===== src/rtl/param_regfile_sb.sv =====
// param_regfile_sb: 2R/1W register file with write-through bypass and a per-register busy scoreboard; ports clk, rst, rd_addr1/2 -> rd_data1/2 + busy1/2, wr_en/wr_addr/wr_data, rsv_en/rsv_addr, busy_any
module param_regfile_sb #(
    parameter int WIDTH    = 16,
    parameter int NUM_REGS = 16,
    parameter int ADDR_W   = 4,
    parameter int ZERO_REG = 1
) (
    input  logic              clk,
    input  logic              rst,
    input  logic [ADDR_W-1:0] rd_addr1,
    input  logic [ADDR_W-1:0] rd_addr2,
    output logic [WIDTH-1:0]  rd_data1,
    output logic [WIDTH-1:0]  rd_data2,
    output logic              busy1,
    output logic              busy2,
    input  logic              wr_en,
    input  logic [ADDR_W-1:0] wr_addr,
    input  logic [WIDTH-1:0]  wr_data,
    input  logic              rsv_en,
    input  logic [ADDR_W-1:0] rsv_addr,
    output logic              busy_any
);
    localparam bit ZR = (ZERO_REG != 0);
    logic [WIDTH-1:0] regs [NUM_REGS];
    logic [NUM_REGS-1:0] busy, busy_nxt;
    logic wr_ok, rsv_ok, hit1, hit2;
    assign wr_ok  = wr_en & ~rst & ~(ZR & (wr_addr == '0));
    assign rsv_ok = rsv_en & ~(ZR & (rsv_addr == '0));
    assign hit1   = wr_ok & (wr_addr == rd_addr1);
    assign hit2   = wr_ok & (wr_addr == rd_addr2);
    always_comb begin
        busy_nxt = busy;
        if (wr_ok) busy_nxt[wr_addr] = 1'b0;
        if (rsv_ok) busy_nxt[rsv_addr] = 1'b1;
    end
    always_ff @(posedge clk or posedge rst) begin
        if (rst) begin
            for (int i = 0; i < NUM_REGS; i++) regs[i] <= '0;
            busy <= '0;
        end else begin
            if (wr_ok) regs[wr_addr] <= wr_data;
            busy <= busy_nxt;
        end
    end
    assign rd_data1 = hit1 ? wr_data : regs[rd_addr1];
    assign rd_data2 = hit2 ? wr_data : regs[rd_addr2];
    assign busy1    = busy[rd_addr1] & ~hit1;
    assign busy2    = busy[rd_addr2] & ~hit2;
    assign busy_any = |busy;
endmodule


===== config.mk =====
export PLATFORM = asap7
export DESIGN_NAME = param_regfile_sb
export DESIGN_NICKNAME = d
export VERILOG_FILES = /design/src/rtl/param_regfile_sb.sv
export SDC_FILE = /design/constraint.sdc
export NUM_CORES = 1
export LEC_CHECK = 0
export CAP_MARGIN = 10
export CORE_ASPECT_RATIO = 1.1
export CORE_MARGIN = 1.2
export CORE_UTILIZATION = 55
export CORNER = BC
export CTS_BUF_LIST = BUFx8_ASAP7_75t_R BUFx16f_ASAP7_75t_R
export CTS_CLUSTER_DIAMETER = 5
export DETAILED_ROUTE_END_ITERATION = 8
export DONT_BUFFER_PORTS = 1
export PLACE_DENSITY = 0.79
export SLEW_MARGIN = 25
export SYNTH_ARGS = -nofsm -noshare
export SYNTH_HDL_FRONTEND = slang
export SYNTH_SLANG_ARGS = --single-unit

===== constraint.sdc =====
# times in ps, capacitances in fF
create_clock -name clk -period 930 [get_ports clk]
set_input_delay 232.5 -clock clk [delete_from_list [all_inputs] [get_ports clk]]
set_output_delay 232.5 -clock clk [all_outputs]
set_load 3 [all_outputs]

===== asap7_excerpts/config.mk =====
# Excerpt of asap7/config.mk
# The design's config.mk overrides what is set with ?=.
export DONT_USE_CELLS          = *x1p*_ASAP7* *xp*_ASAP7*
export DONT_USE_CELLS          += SDF* ICG*
export IO_PLACER_H             ?= M4
export IO_PLACER_V             ?= M5
export PLACE_DENSITY ?= 0.60
export MIN_ROUTING_LAYER       ?= M2
export MIN_CLK_ROUTING_LAYER   ?= M4
export MAX_ROUTING_LAYER       ?= M7

===== asap7_excerpts/tech.lef =====
# Excerpt of asap7/lef/asap7_tech_1x_201209.lef
LAYER M2
  TYPE ROUTING ;
  DIRECTION HORIZONTAL ;
  WIDTH 0.018 ;
  PITCH 0.045 0.036 ;
END M2
LAYER M3
  TYPE ROUTING ;
  DIRECTION VERTICAL ;
  PITCH 0.036 ;
  WIDTH 0.018 ;
END M3
LAYER M4
  TYPE ROUTING ;
  DIRECTION HORIZONTAL ;
  PITCH 0.048 ;
  WIDTH 0.024 ;
END M4
LAYER M5
  TYPE ROUTING ;
  DIRECTION VERTICAL ;
  PITCH 0.048 ;
  WIDTH 0.024 ;
END M5
LAYER M6
  TYPE ROUTING ;
  DIRECTION HORIZONTAL ;
  PITCH 0.064 ;
  WIDTH 0.032 ;
END M6
LAYER M7
  TYPE ROUTING ;
  DIRECTION VERTICAL ;
  PITCH 0.064 ;
  WIDTH 0.032 ;
  TYPE ROUTING ;
  DIRECTION VERTICAL ;
END M7
# Excerpt of asap7/lef/asap7sc7p5t_28_R_1x_220121a.lef
SITE asap7sc7p5t
  CLASS CORE ;
  SIZE 0.054 BY 0.270 ;
END asap7sc7p5t

===== asap7_excerpts/setRC.tcl =====
# Excerpt of asap7/setRC.tcl
# Resistance in kohm and capacitance in fF, per um of wire. Final timing uses extracted values instead.
set_layer_rc -layer M2 -resistance 4.62311E-02 -capacitance 1.84542E-01
set_layer_rc -layer M3 -resistance 3.63251E-02 -capacitance 1.53955E-01
set_layer_rc -layer M4 -resistance 2.03083E-02 -capacitance 1.89434E-01
set_layer_rc -layer M5 -resistance 1.93005E-02 -capacitance 1.71593E-01
set_layer_rc -layer M6 -resistance 1.18619E-02 -capacitance 1.76146E-01
set_layer_rc -layer M7 -resistance 1.25311E-02 -capacitance 1.47030E-01
set_wire_rc -signal -resistance 3.23151E-02 -capacitance 1.73323E-01
set_wire_rc -clock -resistance 5.13971E-02 -capacitance 1.44549E-01

===== asap7_excerpts/cells.lib =====
/* Excerpt of the cell library that the flow read, with its values unchanged. Cells: for some kinds
   of gate, the type with the most instances after synthesis of run 1. Some cells of the worst setup
   path after synthesis of run 1 are included. Some of that path's arcs have their delay table, with
   only the index points near the path's slews and loads. Of an arc's conditions, only those that
   set its delay on the path are kept. Units and nominal conditions, the same in each file, are
   given once. Everything else is left out. */
/* asap7/lib/NLDM/asap7sc7p5t_INVBUF_RVT_FF_nldm_220122.lib.gz */
library (asap7sc7p5t_INVBUF_RVT_FF_nldm_211120) {
  delay_model : table_lookup;
  capacitive_load_unit (1,ff);
  leakage_power_unit : "1pW";
  time_unit : "1ps";
  voltage_unit : "1V";
  input_threshold_pct_fall : 50;
  input_threshold_pct_rise : 50;
  nom_temperature : 0;
  nom_voltage : 0.77;
  output_threshold_pct_fall : 50;
  output_threshold_pct_rise : 50;
  slew_lower_threshold_pct_fall : 10;
  slew_lower_threshold_pct_rise : 10;
  slew_upper_threshold_pct_fall : 90;
  slew_upper_threshold_pct_rise : 90;
  operating_conditions (PVT_0P77V_0C) {
    process : 1;
    temperature : 0;
    voltage : 0.77;
  }
  lu_table_template (delay_template_7x7_x1) {
    variable_1 : input_net_transition;
    variable_2 : total_output_net_capacitance;
  }
  cell (BUFx3_ASAP7_75t_R) {
    area : 0.08748;
    pin (Y) {
      direction : output;
      function : "A";
      max_capacitance : 92.16;
      timing () {
        related_pin : "A";
        timing_sense : positive_unate;
        timing_type : combinational;
        cell_fall (delay_template_7x7_x1) {
          index_1 ("10, 20, 40");
          index_2 ("5.76, 11.52");
          values ( \
            "18.1104, 22.91", \
            "21.196, 26.0084", \
            "26.0286, 30.9357" \
          );
        }
      }
    }
    pin (A) {
      direction : input;
      capacitance : 0.693513;
    }
  }
  cell (INVx2_ASAP7_75t_R) {
    area : 0.05832;
    pin (Y) {
      direction : output;
      function : "!A";
      max_capacitance : 92.16;
      timing () {
        related_pin : "A";
        timing_sense : negative_unate;
        timing_type : combinational;
        cell_rise (delay_template_7x7_x1) {
          index_1 ("5, 10, 20");
          index_2 ("46.08, 92.16");
          values ( \
            "63.7118, 124.294", \
            "65.3697, 125.889", \
            "68.7406, 129.233" \
          );
        }
      }
    }
    pin (A) {
      direction : input;
      capacitance : 1.32045;
    }
  }
  cell (INVx3_ASAP7_75t_R) {
    area : 0.0729;
    pin (Y) {
      direction : output;
      function : "!A";
      max_capacitance : 92.16;
      timing () {
        related_pin : "A";
        timing_sense : negative_unate;
        timing_type : combinational;
        cell_fall (delay_template_7x7_x1) {
          index_1 ("10, 20");
          index_2 ("2.88, 5.76");
          values ( \
            "6.47355, 8.99894", \
            "8.23703, 11.5694" \
          );
        }
      }
    }
    pin (A) {
      direction : input;
      capacitance : 1.95945;
    }
  }
}
/* asap7/lib/NLDM/asap7sc7p5t_OA_RVT_FF_nldm_211120.lib.gz */
library (asap7sc7p5t_OA_RVT_FF_nldm_211120) {
  lu_table_template (delay_template_7x7_x1) {
    variable_1 : input_net_transition;
    variable_2 : total_output_net_capacitance;
  }
  cell (OA21x2_ASAP7_75t_R) {
    area : 0.10206;
    leakage_power () {
      value : 118.393;
    }
    pin (Y) {
      direction : output;
      function : "(A1 * B) + (A2 * B)";
      max_capacitance : 92.16;
    }
    pin (A1) {
      direction : input;
      capacitance : 0.618357;
    }
    pin (A2) {
      direction : input;
      capacitance : 0.64849;
    }
    pin (B) {
      direction : input;
      capacitance : 0.636321;
    }
  }
  cell (OA22x2_ASAP7_75t_R) {
    area : 0.1458;
    pin (Y) {
      direction : output;
      function : "(A1 * B1) + (A1 * B2) + (A2 * B1) + (A2 * B2)";
      max_capacitance : 92.16;
      timing () {
        related_pin : "A2";
        timing_sense : positive_unate;
        timing_type : combinational;
        when : "(!A1 * B1 * !B2)";
        cell_fall (delay_template_7x7_x1) {
          index_1 ("5, 10, 20, 40");
          index_2 ("1.44, 2.88, 5.76");
          values ( \
            "17.6089, 20.211, 24.4897", \
            "19.0235, 21.6245, 25.9125", \
            "21.9577, 24.5507, 28.8384", \
            "26.9021, 29.5977, 33.9822" \
          );
        }
      }
    }
    pin (A1) {
      direction : input;
      capacitance : 0.610814;
    }
    pin (A2) {
      direction : input;
      capacitance : 0.649591;
    }
    pin (B1) {
      direction : input;
      capacitance : 0.563203;
    }
    pin (B2) {
      direction : input;
      capacitance : 0.618206;
    }
  }
}
/* asap7/lib/NLDM/asap7sc7p5t_SIMPLE_RVT_FF_nldm_211120.lib.gz */
library (asap7sc7p5t_SIMPLE_RVT_FF_nldm_250407) {
  lu_table_template (delay_template_7x7) {
    variable_1 : input_net_transition;
    variable_2 : total_output_net_capacitance;
  }
  cell (AND2x2_ASAP7_75t_R) {
    area : 0.08748;
    pin (Y) {
      direction : output;
      function : "(A * B)";
      max_capacitance : 92.16;
      timing () {
        related_pin : "A";
        timing_sense : positive_unate;
        timing_type : combinational;
        cell_rise (delay_template_7x7) {
          index_1 ("20, 40");
          index_2 ("1.44, 2.88");
          values ( \
            "17.3846, 19.9057", \
            "19.8962, 22.4671" \
          );
        }
      }
    }
    pin (A) {
      direction : input;
      capacitance : 0.565527;
    }
    pin (B) {
      direction : input;
      capacitance : 0.577011;
    }
  }
  cell (AND3x2_ASAP7_75t_R) {
    area : 0.10206;
    pin (Y) {
      direction : output;
      function : "(A * B * C)";
      max_capacitance : 92.16;
      timing () {
        related_pin : "A";
        timing_sense : positive_unate;
        timing_type : combinational;
        cell_rise (delay_template_7x7) {
          index_1 ("160, 320");
          index_2 ("2.88, 5.76, 11.52");
          values ( \
            "46.0487, 51.075, 59.6349", \
            "57.9922, 63.3499, 72.1495" \
          );
        }
      }
    }
    pin (A) {
      direction : input;
      capacitance : 0.654126;
    }
    pin (B) {
      direction : input;
      capacitance : 0.612335;
    }
    pin (C) {
      direction : input;
      capacitance : 0.645518;
    }
  }
  cell (NAND2x1_ASAP7_75t_R) {
    area : 0.08748;
    cell_leakage_power : 73.0228;
    leakage_power () {
      value : 73.0228;
    }
    pin (Y) {
      direction : output;
      function : "(!A) + (!B)";
      max_capacitance : 46.08;
    }
    pin (A) {
      direction : input;
      capacitance : 1.07898;
    }
    pin (B) {
      direction : input;
      capacitance : 1.08055;
    }
  }
}
/* asap7/lib/NLDM/asap7sc7p5t_SEQ_RVT_FF_nldm_220123.lib */
library (asap7sc7p5t_SEQ_RVT_FF_nldm_220123) {
  cell (DFFASRHQNx1_ASAP7_75t_R) {
    area : 0.37908;
    leakage_power () {
      value : 190.671;
    }
    pin (QN) {
      direction : output;
      function : "IQN";
      max_capacitance : 46.08;
    }
    pin (CLK) {
      direction : input;
      capacitance : 0.503152;
    }
    pin (D) {
      direction : input;
      capacitance : 0.623429;
    }
    pin (RESETN) {
      direction : input;
      capacitance : 0.802909;
    }
    pin (SETN) {
      direction : input;
      capacitance : 1.16446;
    }
    ff (IQN,IQNN) {
      clear : "!SETN";
      clocked_on : "CLK";
      next_state : "!D";
      preset : "!RESETN";
    }
  }
}

== Word-level counts from Yosys, hierarchy flattened ==
Index checks and enable logic that the tools add are counted.
Storage, ports and cells
  register bits: 272
  logic and storage cells: 74
  output and inout port bits: 35
Cells by class
  eq/ne operators: 2
  reductions and logical operators: 6
  multiplexer cells: 21
  $lt $le $gt $ge: 10
  bitwise logic cells: 18
Operators by type and width (count)
  $bwmux 256: 1
  $mux 16: 9
  $bmux 16 s4: 2
  $demux 16 s4: 1
  $lt 4x5->1 const B: 4
  $and 16x16->16: 1
  $not 16->16: 1
  $or 16x16->16: 1
  $reduce_or 16->1: 1
  $ge 5x5->1 const B: 3
  $not 4->5: 3
  $bmux 1 s4: 2
  $demux 1 s4: 2
  $eq 4x4->1: 2
  $ge 4x1->1 const B: 2
  $logic_not 4->1: 2
  $and 1x1->1: 7
  $lt 5x1->1 const B: 1
  $not 1->1: 5
  $mux 1: 4
  $logic_and 1x1->1: 3

== Logic depth before layout (Yosys ltp) ==
Gate-level depths: netlist of run 1.
  word-level depth: 9
  gate-level depth with buffers: 8

== Worst setup path before layout of run 1 ==
No wires, ideal clock.
  kind: input to output
  from: input rst
  to: output rd_data1[10]
  arrival time: 663.4 ps
  stages: 6
  path slack: 34.1 ps
  cells stage by stage: INVx2 AND3x2 AND2x2 INVx3 BUFx3 OA22x2
Between the ends
  cells in the longest elaborated chain, start to end: 5
Ends and longest elaborated chain
  start: declaration: line 9  | input logic rst,
  $not 1->1: line 27  | assign wr_ok = wr_en & ~rst & ~(ZR & (wr_addr == '0));
  $and 1x1->1 (2 in a row): line 27
  $and 1x1->1: line 29  | assign hit1 = wr_ok & (wr_addr == rd_addr1);
  $mux 16: line 45  | assign rd_data1 = hit1 ? wr_data : regs[rd_addr1];
  end: declaration: line 12  | output logic [WIDTH-1:0] rd_data1,
Every way passes these cells.

== Worst setup path after layout of run 1 ==
  from: input rd_addr1[0]
  to: output rd_data1[15]
Between the ends
  cells in the longest elaborated chain, start to end: 5
  elaborated cells between the ends (all ways): 7
  classes of those cells: 1 x eq/ne; 4 x mux; 2 x bitwise
Ends and longest elaborated chain
  start: declaration: line 10  | input logic [ADDR_W-1:0] rd_addr1,
  $not 4->5 (implied by the code): line 45
  $bmux 16 s4: line 45
  $mux 16 (implied by the code) (2 in a row): line 45
  $mux 16 *: line 45
Mark *: on every way between the ends. The rest lies on a longest branch, timed or not. The select of a mux whose other input is x is not followed.

== Use of the excerpt's cells after synthesis of run 1 ==
Instances and area
  OA21x2: count 343, total area 35.007 µm²
  NAND2x1: count 303, total area 26.506 µm²
  DFFASRHQNx1: count 255, total area 96.665 µm²
  AND2x2: count 72, total area 6.299 µm²
  OA22x2: count 31, total area 4.520 µm²
  BUFx3: count 29, total area 2.537 µm²
  AND3x2: count 1, total area 0.102 µm²
  INVx3: count 1, total area 0.073 µm²
  INVx2: count 1, total area 0.058 µm²
  other types (23): count 785, total area 71.981 µm²
  all cells: count 1821, total area 243.748 µm²

== Cell delays on the worst setup path before layout of run 1 ==
No wires, ideal clock.
Start of the path
  kind: input to output
  input arrival: 232.5 ps
Arc by arc
  INVx2: timing arc A -> Y, transitions fall -> rise, slew at the input 0.0 ps, fanout 260, output load 207.84 fF, cell delay 274.9 ps
  AND3x2: timing arc A -> Y, transitions rise -> rise, slew at the input 620.0 ps, fanout 7, output load 5.37 fF, cell delay 85.5 ps
  AND2x2: timing arc A -> Y, transitions rise -> rise, slew at the input 32.2 ps, fanout 1, output load 1.96 fF, cell delay 19.8 ps
  INVx3: timing arc A -> Y, transitions rise -> fall, slew at the input 10.4 ps, fanout 8, output load 5.20 fF, cell delay 8.6 ps
  BUFx3: timing arc A -> Y, transitions fall -> fall, slew at the input 11.0 ps, fanout 10, output load 6.48 fF, cell delay 19.0 ps
  OA22x2: timing arc A2 -> Y, transitions fall -> fall, slew at the input 13.9 ps, fanout 1, output load 3.00 fF, cell delay 23.0 ps
End of the path
  arrival time: 663.4 ps
  required time: 697.5 ps
  path slack: 34.1 ps

==> impl_metrics.yaml, run 1 <==
drt:
  wl_per_cell_um: 3.039
  vias: 19060
  drcViolationCount: 0
  wl_um: 6562
  first_pass_iters: 4
  drt_iter0_markers: 657
  ant_nets: 0
  vias_per_cell: 8.826
worst_setup_path:
  rr_worst_depth: 2
  r2r_setup_slack_ps: 832
  crit_type: "in2out"
  path_max_fanout: 209
  required_ps: 698
  crit_path_end_kind: "primary output"
  arrival_ps: 555
  crit_path_start_kind: "input port"
grt:
  grt_pass1_wl_um: 9587
  grt_overflow_total: 0
  grt.m2_usage_pct: 30.74
  gr-usage-m4_pct: 5.738
  grt_use_total_pct: 13.98
  use_m3_pct: 28.12
  grt_max_degree: 210
  grt_busiest_layer: "M2"
  grt_pass1_vias: 16090
clock_tree:
  clock_latency_ps: 68
  cts.sinks: 255
  postCtsHoldBufs: 0
  root_buffer: "BUFx8"
  path_clk_slew_ps: 8
  cts_resized: 0
  cts-buffers-inserted: 37
  max-clock-path-buffers: 3
  cts_tree: "done"
  postCtsSetupBuffers: 0
  htree_levels: 2
sta:
  hold_viol: 0
  fmax_ghz: 1.270
  fin_ws_ps: 142.4
  finalSetupViolCount: 0
  slew-limit-headroom_pct: -45.15
  drv_slew: 199
  worstMarginPinSlew_ps: 464.5
  min_period_ps: 787.6
  layout_worst_path_cycle_share_pct: 84.68
  rsz0062_at_grt: "no"
  finalHoldWorstSlack_ps: 51.12
  finalSetupTns_ps: 0
  clock_skew_ps: 0
logic_synthesis:
  ys_ff_latch: 255
  yosysTopAreaCell: "DFFASRHQNx1"
  synth_top_area_share_pct: 39.66
  ys.flop_type: "DFFASRHQNx1"
  seq_area_frac_synth_pct: 39.66
  synth_cell_types: 32
  ys_warn_count: 1
  syn_area_per_cell_um2: 0.1339
  yosys-top-cells-area: "DFFASRHQNx1 40%, OA21x2 14%, NAND2x1 11%"
  syn_inst: 1821
  syn_area_um2: 243.7
  async_flop_share_pct: 100.0
floorplanning:
  chipWidth_um: 22.47
  fp.dieH_um: 24.48
  start_util_pct: 55.78
  num_rows: 81
  core_um2: 437.0
  dieArea_um2: 550.1
  ios: 71
final_layout:
  diodes: 0
  drive_gt1_share_pct: 32.90
  design_area_um2: 263.1
  nets: 2007
  area_growth_pct: 7.926
  layout.cells.non_filler: 2159
power:
  p_sw_mw: 0.4821
  power_density_nw_per_um2: 6123
  power_frac_seq_pct: 35.6
  swShare_pct: 29.93
  p_leak_nw: 139.6
  p_int_mw: 1.128
  pwr-share-clk_pct: 36.2
  peakVddDrop_mv: 3.397
  p_comb_share_pct: 28.2
placement:
  place_congestion: 0.6404
  pre_cts_slack_ps: 227.1
  dpl.cell_count: 2086
  dp_hpwl_um: 4175
  port_buffers: 0
  placed_area_um2: 247.2
worst_hold_path:
  min_path_cells: 2
  hold_path.class: "reg2reg"
outcome:
  status: "complete, but fails checks"
  failed_checks: "slew limit"
run:
  drv_cap: 0
-- synth_stat cells, drive strengths merged (2+ instances only) --
library cell,instances
NOR2,36
XNOR2,8
DFFASRHQN,255
AO221,34
AND2,73
NAND2,304
AND5,2
BUF,168
AND3,5
AO32,47
AO21,195
OR3,38
OA21,343
OA211,106
AND4,8
AOI22,32
INV,133
OA22,31
-- worst max-delay path, stage by stage --
cell,delay (ps)
INVx1,145
AO21x1,31
AOI22x1,8
AO32x1,26
OA22x2,25
-- routing by layer --
layer | wire, µm | part of all wire, %
M2 | 1946 | 30
M3 | 3179 | 48
M4 | 1127 | 17
M5 | 299 | 4.6
M6 | 1 | 0.015
M7 | 9 | 0.14
-- cell families (layout without fill, tap and decap cells) --
family                 after synthesis  after routing  share of synthesized area (%)
AO/OA/AOI/OAI                      789            789                          34.59
XOR/XNOR                             8              8                         0.5264
buffers and inverters              301            223                          8.308
flip-flops                         255            255                          39.66
other                                1            255                        0.01794
AND/OR/NAND/NOR                    467            467                          16.90
-- cell usage in the layout, fill, tap and decap left out, drive strengths merged, types with 36 or more instances in the layout --
master	netlist	layout
OR3	38	38
OA211	106	106
OA21	343	343
INV	133	156
TIEHI	1	255
AND2	73	73
DFFASRHQN	255	255
AO21	195	195
NOR2	36	36
BUF	168	65
NAND2	304	304
AO32	47	47
-- stage by stage --
stage | power [mW] | utilization [%]
after global placement | 1.014 | 56.36
after detailed placement | 1.019 | 56.58
after global routing | 1.642 | 60.20
after CTS | 1.598 | 59.82
final | 1.611 | 60.20
after floorplan | 1.007 | -
-- power groups by stage --
stage	sequential, mW	combinational, mW	clock (mW)
floorplan	0.575	0.432	0
finish	0.574	0.454	0.583
global route	0.578	0.466	0.598
global placement	0.578	0.436	0
detailed placement	0.579	0.440	0
CTS	0.573	0.442	0.583
-- final timing paths --
path                        startpoint      endpoint
hold / removal               regs[142]     regs[142]
setup reg to reg              regs[69]      regs[69]
max in group asynchronous          rst      regs[83]
hold reg to reg              regs[142]     regs[142]
min in group asynchronous          rst      regs[62]
setup / recovery           rd_addr1[0]  rd_data1[15]
-- final cells by class --
class / count / area (µm²)
clock inverter: 25 / 2.464
fill: 2170 / 173.9
tie: 255 / 11.15
timing repair buffer: 25 / 3.703
clock buffer: 40 / 11.66
inverter: 133 / 5.905
multi-input combinational: 1264 / 126.8
tap: 162 / 4.724
sequential: 255 / 96.67
-- sequential cells by signal, summed over array words and instances, names as in the netlist --
name and count:
busy 15, regs 240
Power figures use the tool's default switching activity.
==> run 2: changes to the inputs <==
- clock period: 930 -> 810 ps (I/O delays scaled with it)
==> impl_metrics.yaml, run 2 (same netlist as run 1, synthesis figures left out) <==
worst_setup_path:
  arrival_ps: 598
  r2r_setup_slack_ps: 711
  rr_worst_depth: 2
  crit_path_start_kind: "input port"
  critPathLaunch: "rd_addr2[0]"
  path_max_fanout: 119
  required_ps: 608
  r2r_start: "regs[46]"
  endpoint: "rd_data2[8]"
  crit_type: "in2out"
  crit_path_end_kind: "primary output"
  reg2reg_to: "regs[46]"
drt:
  vias: 18880
  wl_um: 6602
  ant_nets: 0
  first_pass_iters: 4
  drt_iter0_markers: 661
  vias_per_cell: 8.756
  wl_per_cell_um: 3.062
  drcViolationCount: 0
sta:
  clock_skew_ps: 0
  slew-limit-headroom_pct: 15.84
  finalSetupViolCount: 0
  hold_viol: 0
  fin_ws_ps: 9.632
  min_period_ps: 800.4
  layout_worst_path_cycle_share_pct: 98.81
  drv_slew: 0
  rsz0062_at_grt: "no"
  finalSetupTns_ps: 0
  fmax_ghz: 1.249
  worstMarginPinSlew_ps: 269.3
placement:
  pre_cts_slack_ps: 146.8
  dpl.cell_count: 2088
  dp_hpwl_um: 4280
  port_buffers: 0
  place_congestion: 0.6437
clock_tree:
  clock_latency_ps: 66
  postCtsSetupBuffers: 0
  postCtsHoldBufs: 0
  cts.sinks: 255
  root_buffer: "BUFx8"
  cts_tree: "done"
  max-clock-path-buffers: 3
  cts-buffers-inserted: 36
  cts_resized: 0
  path_clk_slew_ps: 9
  htree_levels: 2
grt:
  grt_pass1_wl_um: 9597
  grt_use_total_pct: 14.02
  grt_overflow_total: 0
  grt_pass1_vias: 15900
  grt_max_degree: 210
power:
  peakVddDrop_mv: 3.347
  power.total_mw: 1.874
  p_leak_nw: 141.3
  power_density_nw_per_um2: 7061
final_layout:
  nets: 2005
  diodes: 0
  layout.cells.non_filler: 2156
  reg_top3: "regs x240, busy x15"
  regMostFlops: "regs"
  final_common_cell: "OA21x2"
  drive_gt1_share_pct: 32.75
  final_cell_mix: "343 x OA21x2, 303 x NAND2x1, 255 x DFFASRHQNx1, 255 x TIEHIx1, 194 x AO21x1"
  area_growth_pct: 8.877
  post-route-util_pct: 60.73
  largest_reg_flops: 240
  n_fill_cell: 2131
worst_hold_path:
  hold_path.class: "reg2reg"
outcome:
  status: "complete, no violations"
floorplanning:
  dieArea_um2: 550.1
  fp.dieH_um: 24.48
  ios: 71
  num_rows: 81
  start_util_pct: 55.78
  chipWidth_um: 22.47
  core_um2: 437.0
run:
  drv_cap: 0
==> run 2: changes by cell type in the layout (fill, tap and decap cells not counted), moves of 3 or more <==
cell and change:
INVx3 -4, INVx2 -4, INVx4 +3, INVx5 -4
BUFx3 -4, BUFx10 +4, CKINVDCx8 +3
==> run 2: worst min path at each step <==
stage | startpoint | end | slack [ps] | cells after the start
2_1_floorplan | regs[128] | regs[128] | 49 | 2
3_3_place_gp | regs[165] | regs[165] | 50 | 2
3_5_place_dp | regs[171] | regs[171] | 50 | 2
4_1_cts | regs[171] | regs[171] | 51 | 2
5_1_grt | regs[171] | regs[171] | 52 | 2
6_report | regs[137] | regs[137] | 51 | 2
==> run 2: layout make-up <==
cell class	count	area [µm²]	area share, %
tie cells	255	11.15	4.203
inverters	133	5.905	2.225
flip-flops and latches	255	96.67	36.42
clock inverters	25	4.520	1.703
repair buffers	24	4.316	1.626
multi-input cells	1264	126.8	47.78
clock buffers	38	11.31	4.263
well taps	162	4.724	1.780
==> run 2: metal layers <==
| layer | vias to the layer above | GRT usage, % | wire length (µm) | share of wire, % |
|---|---|---|---|---|
| M4 | 234 | 7.026 | 1349 | 20 |
| M5 | 16 | 2.491 | 201 | 3.0 |
| M2 | 10240 | 30.74 | 1852 | 28 |
| M1 | 6414 | - | - | - |
| M7 | - | 0 | 0 | 0 |
| M3 | 1972 | 28.40 | 3177 | 48 |
| M6 | 0 | 0.2343 | 20 | 0.30 |
==> run 2: where the power goes <==
group          leakage (nW)  internal [mW]  total, mW  switching (mW)
registers              31.3          0.576      0.660          0.0838
logic                  96.6          0.298      0.533           0.234
clock network          13.4          0.415      0.681           0.266
total                   141           1.29       1.87           0.585
==> run 2: worst max-delay path, stage by stage <==
cell,delay [ps]
BUFx24,37
INVx1,153
AO21x1,31
AOI22x1,9
AO32x1,28
OA22x2,25
==> run 2: per-stage QoR <==
step	area, µm²	hold slack [ps]
2_1_floorplan	254.9	48.79
3_3_place_gp	245.9	50.12
3_5_place_dp	248.1	50.15
4_1_cts	264.0	50.63
5_1_grt	265.4	51.78
6_report	265.4	50.64
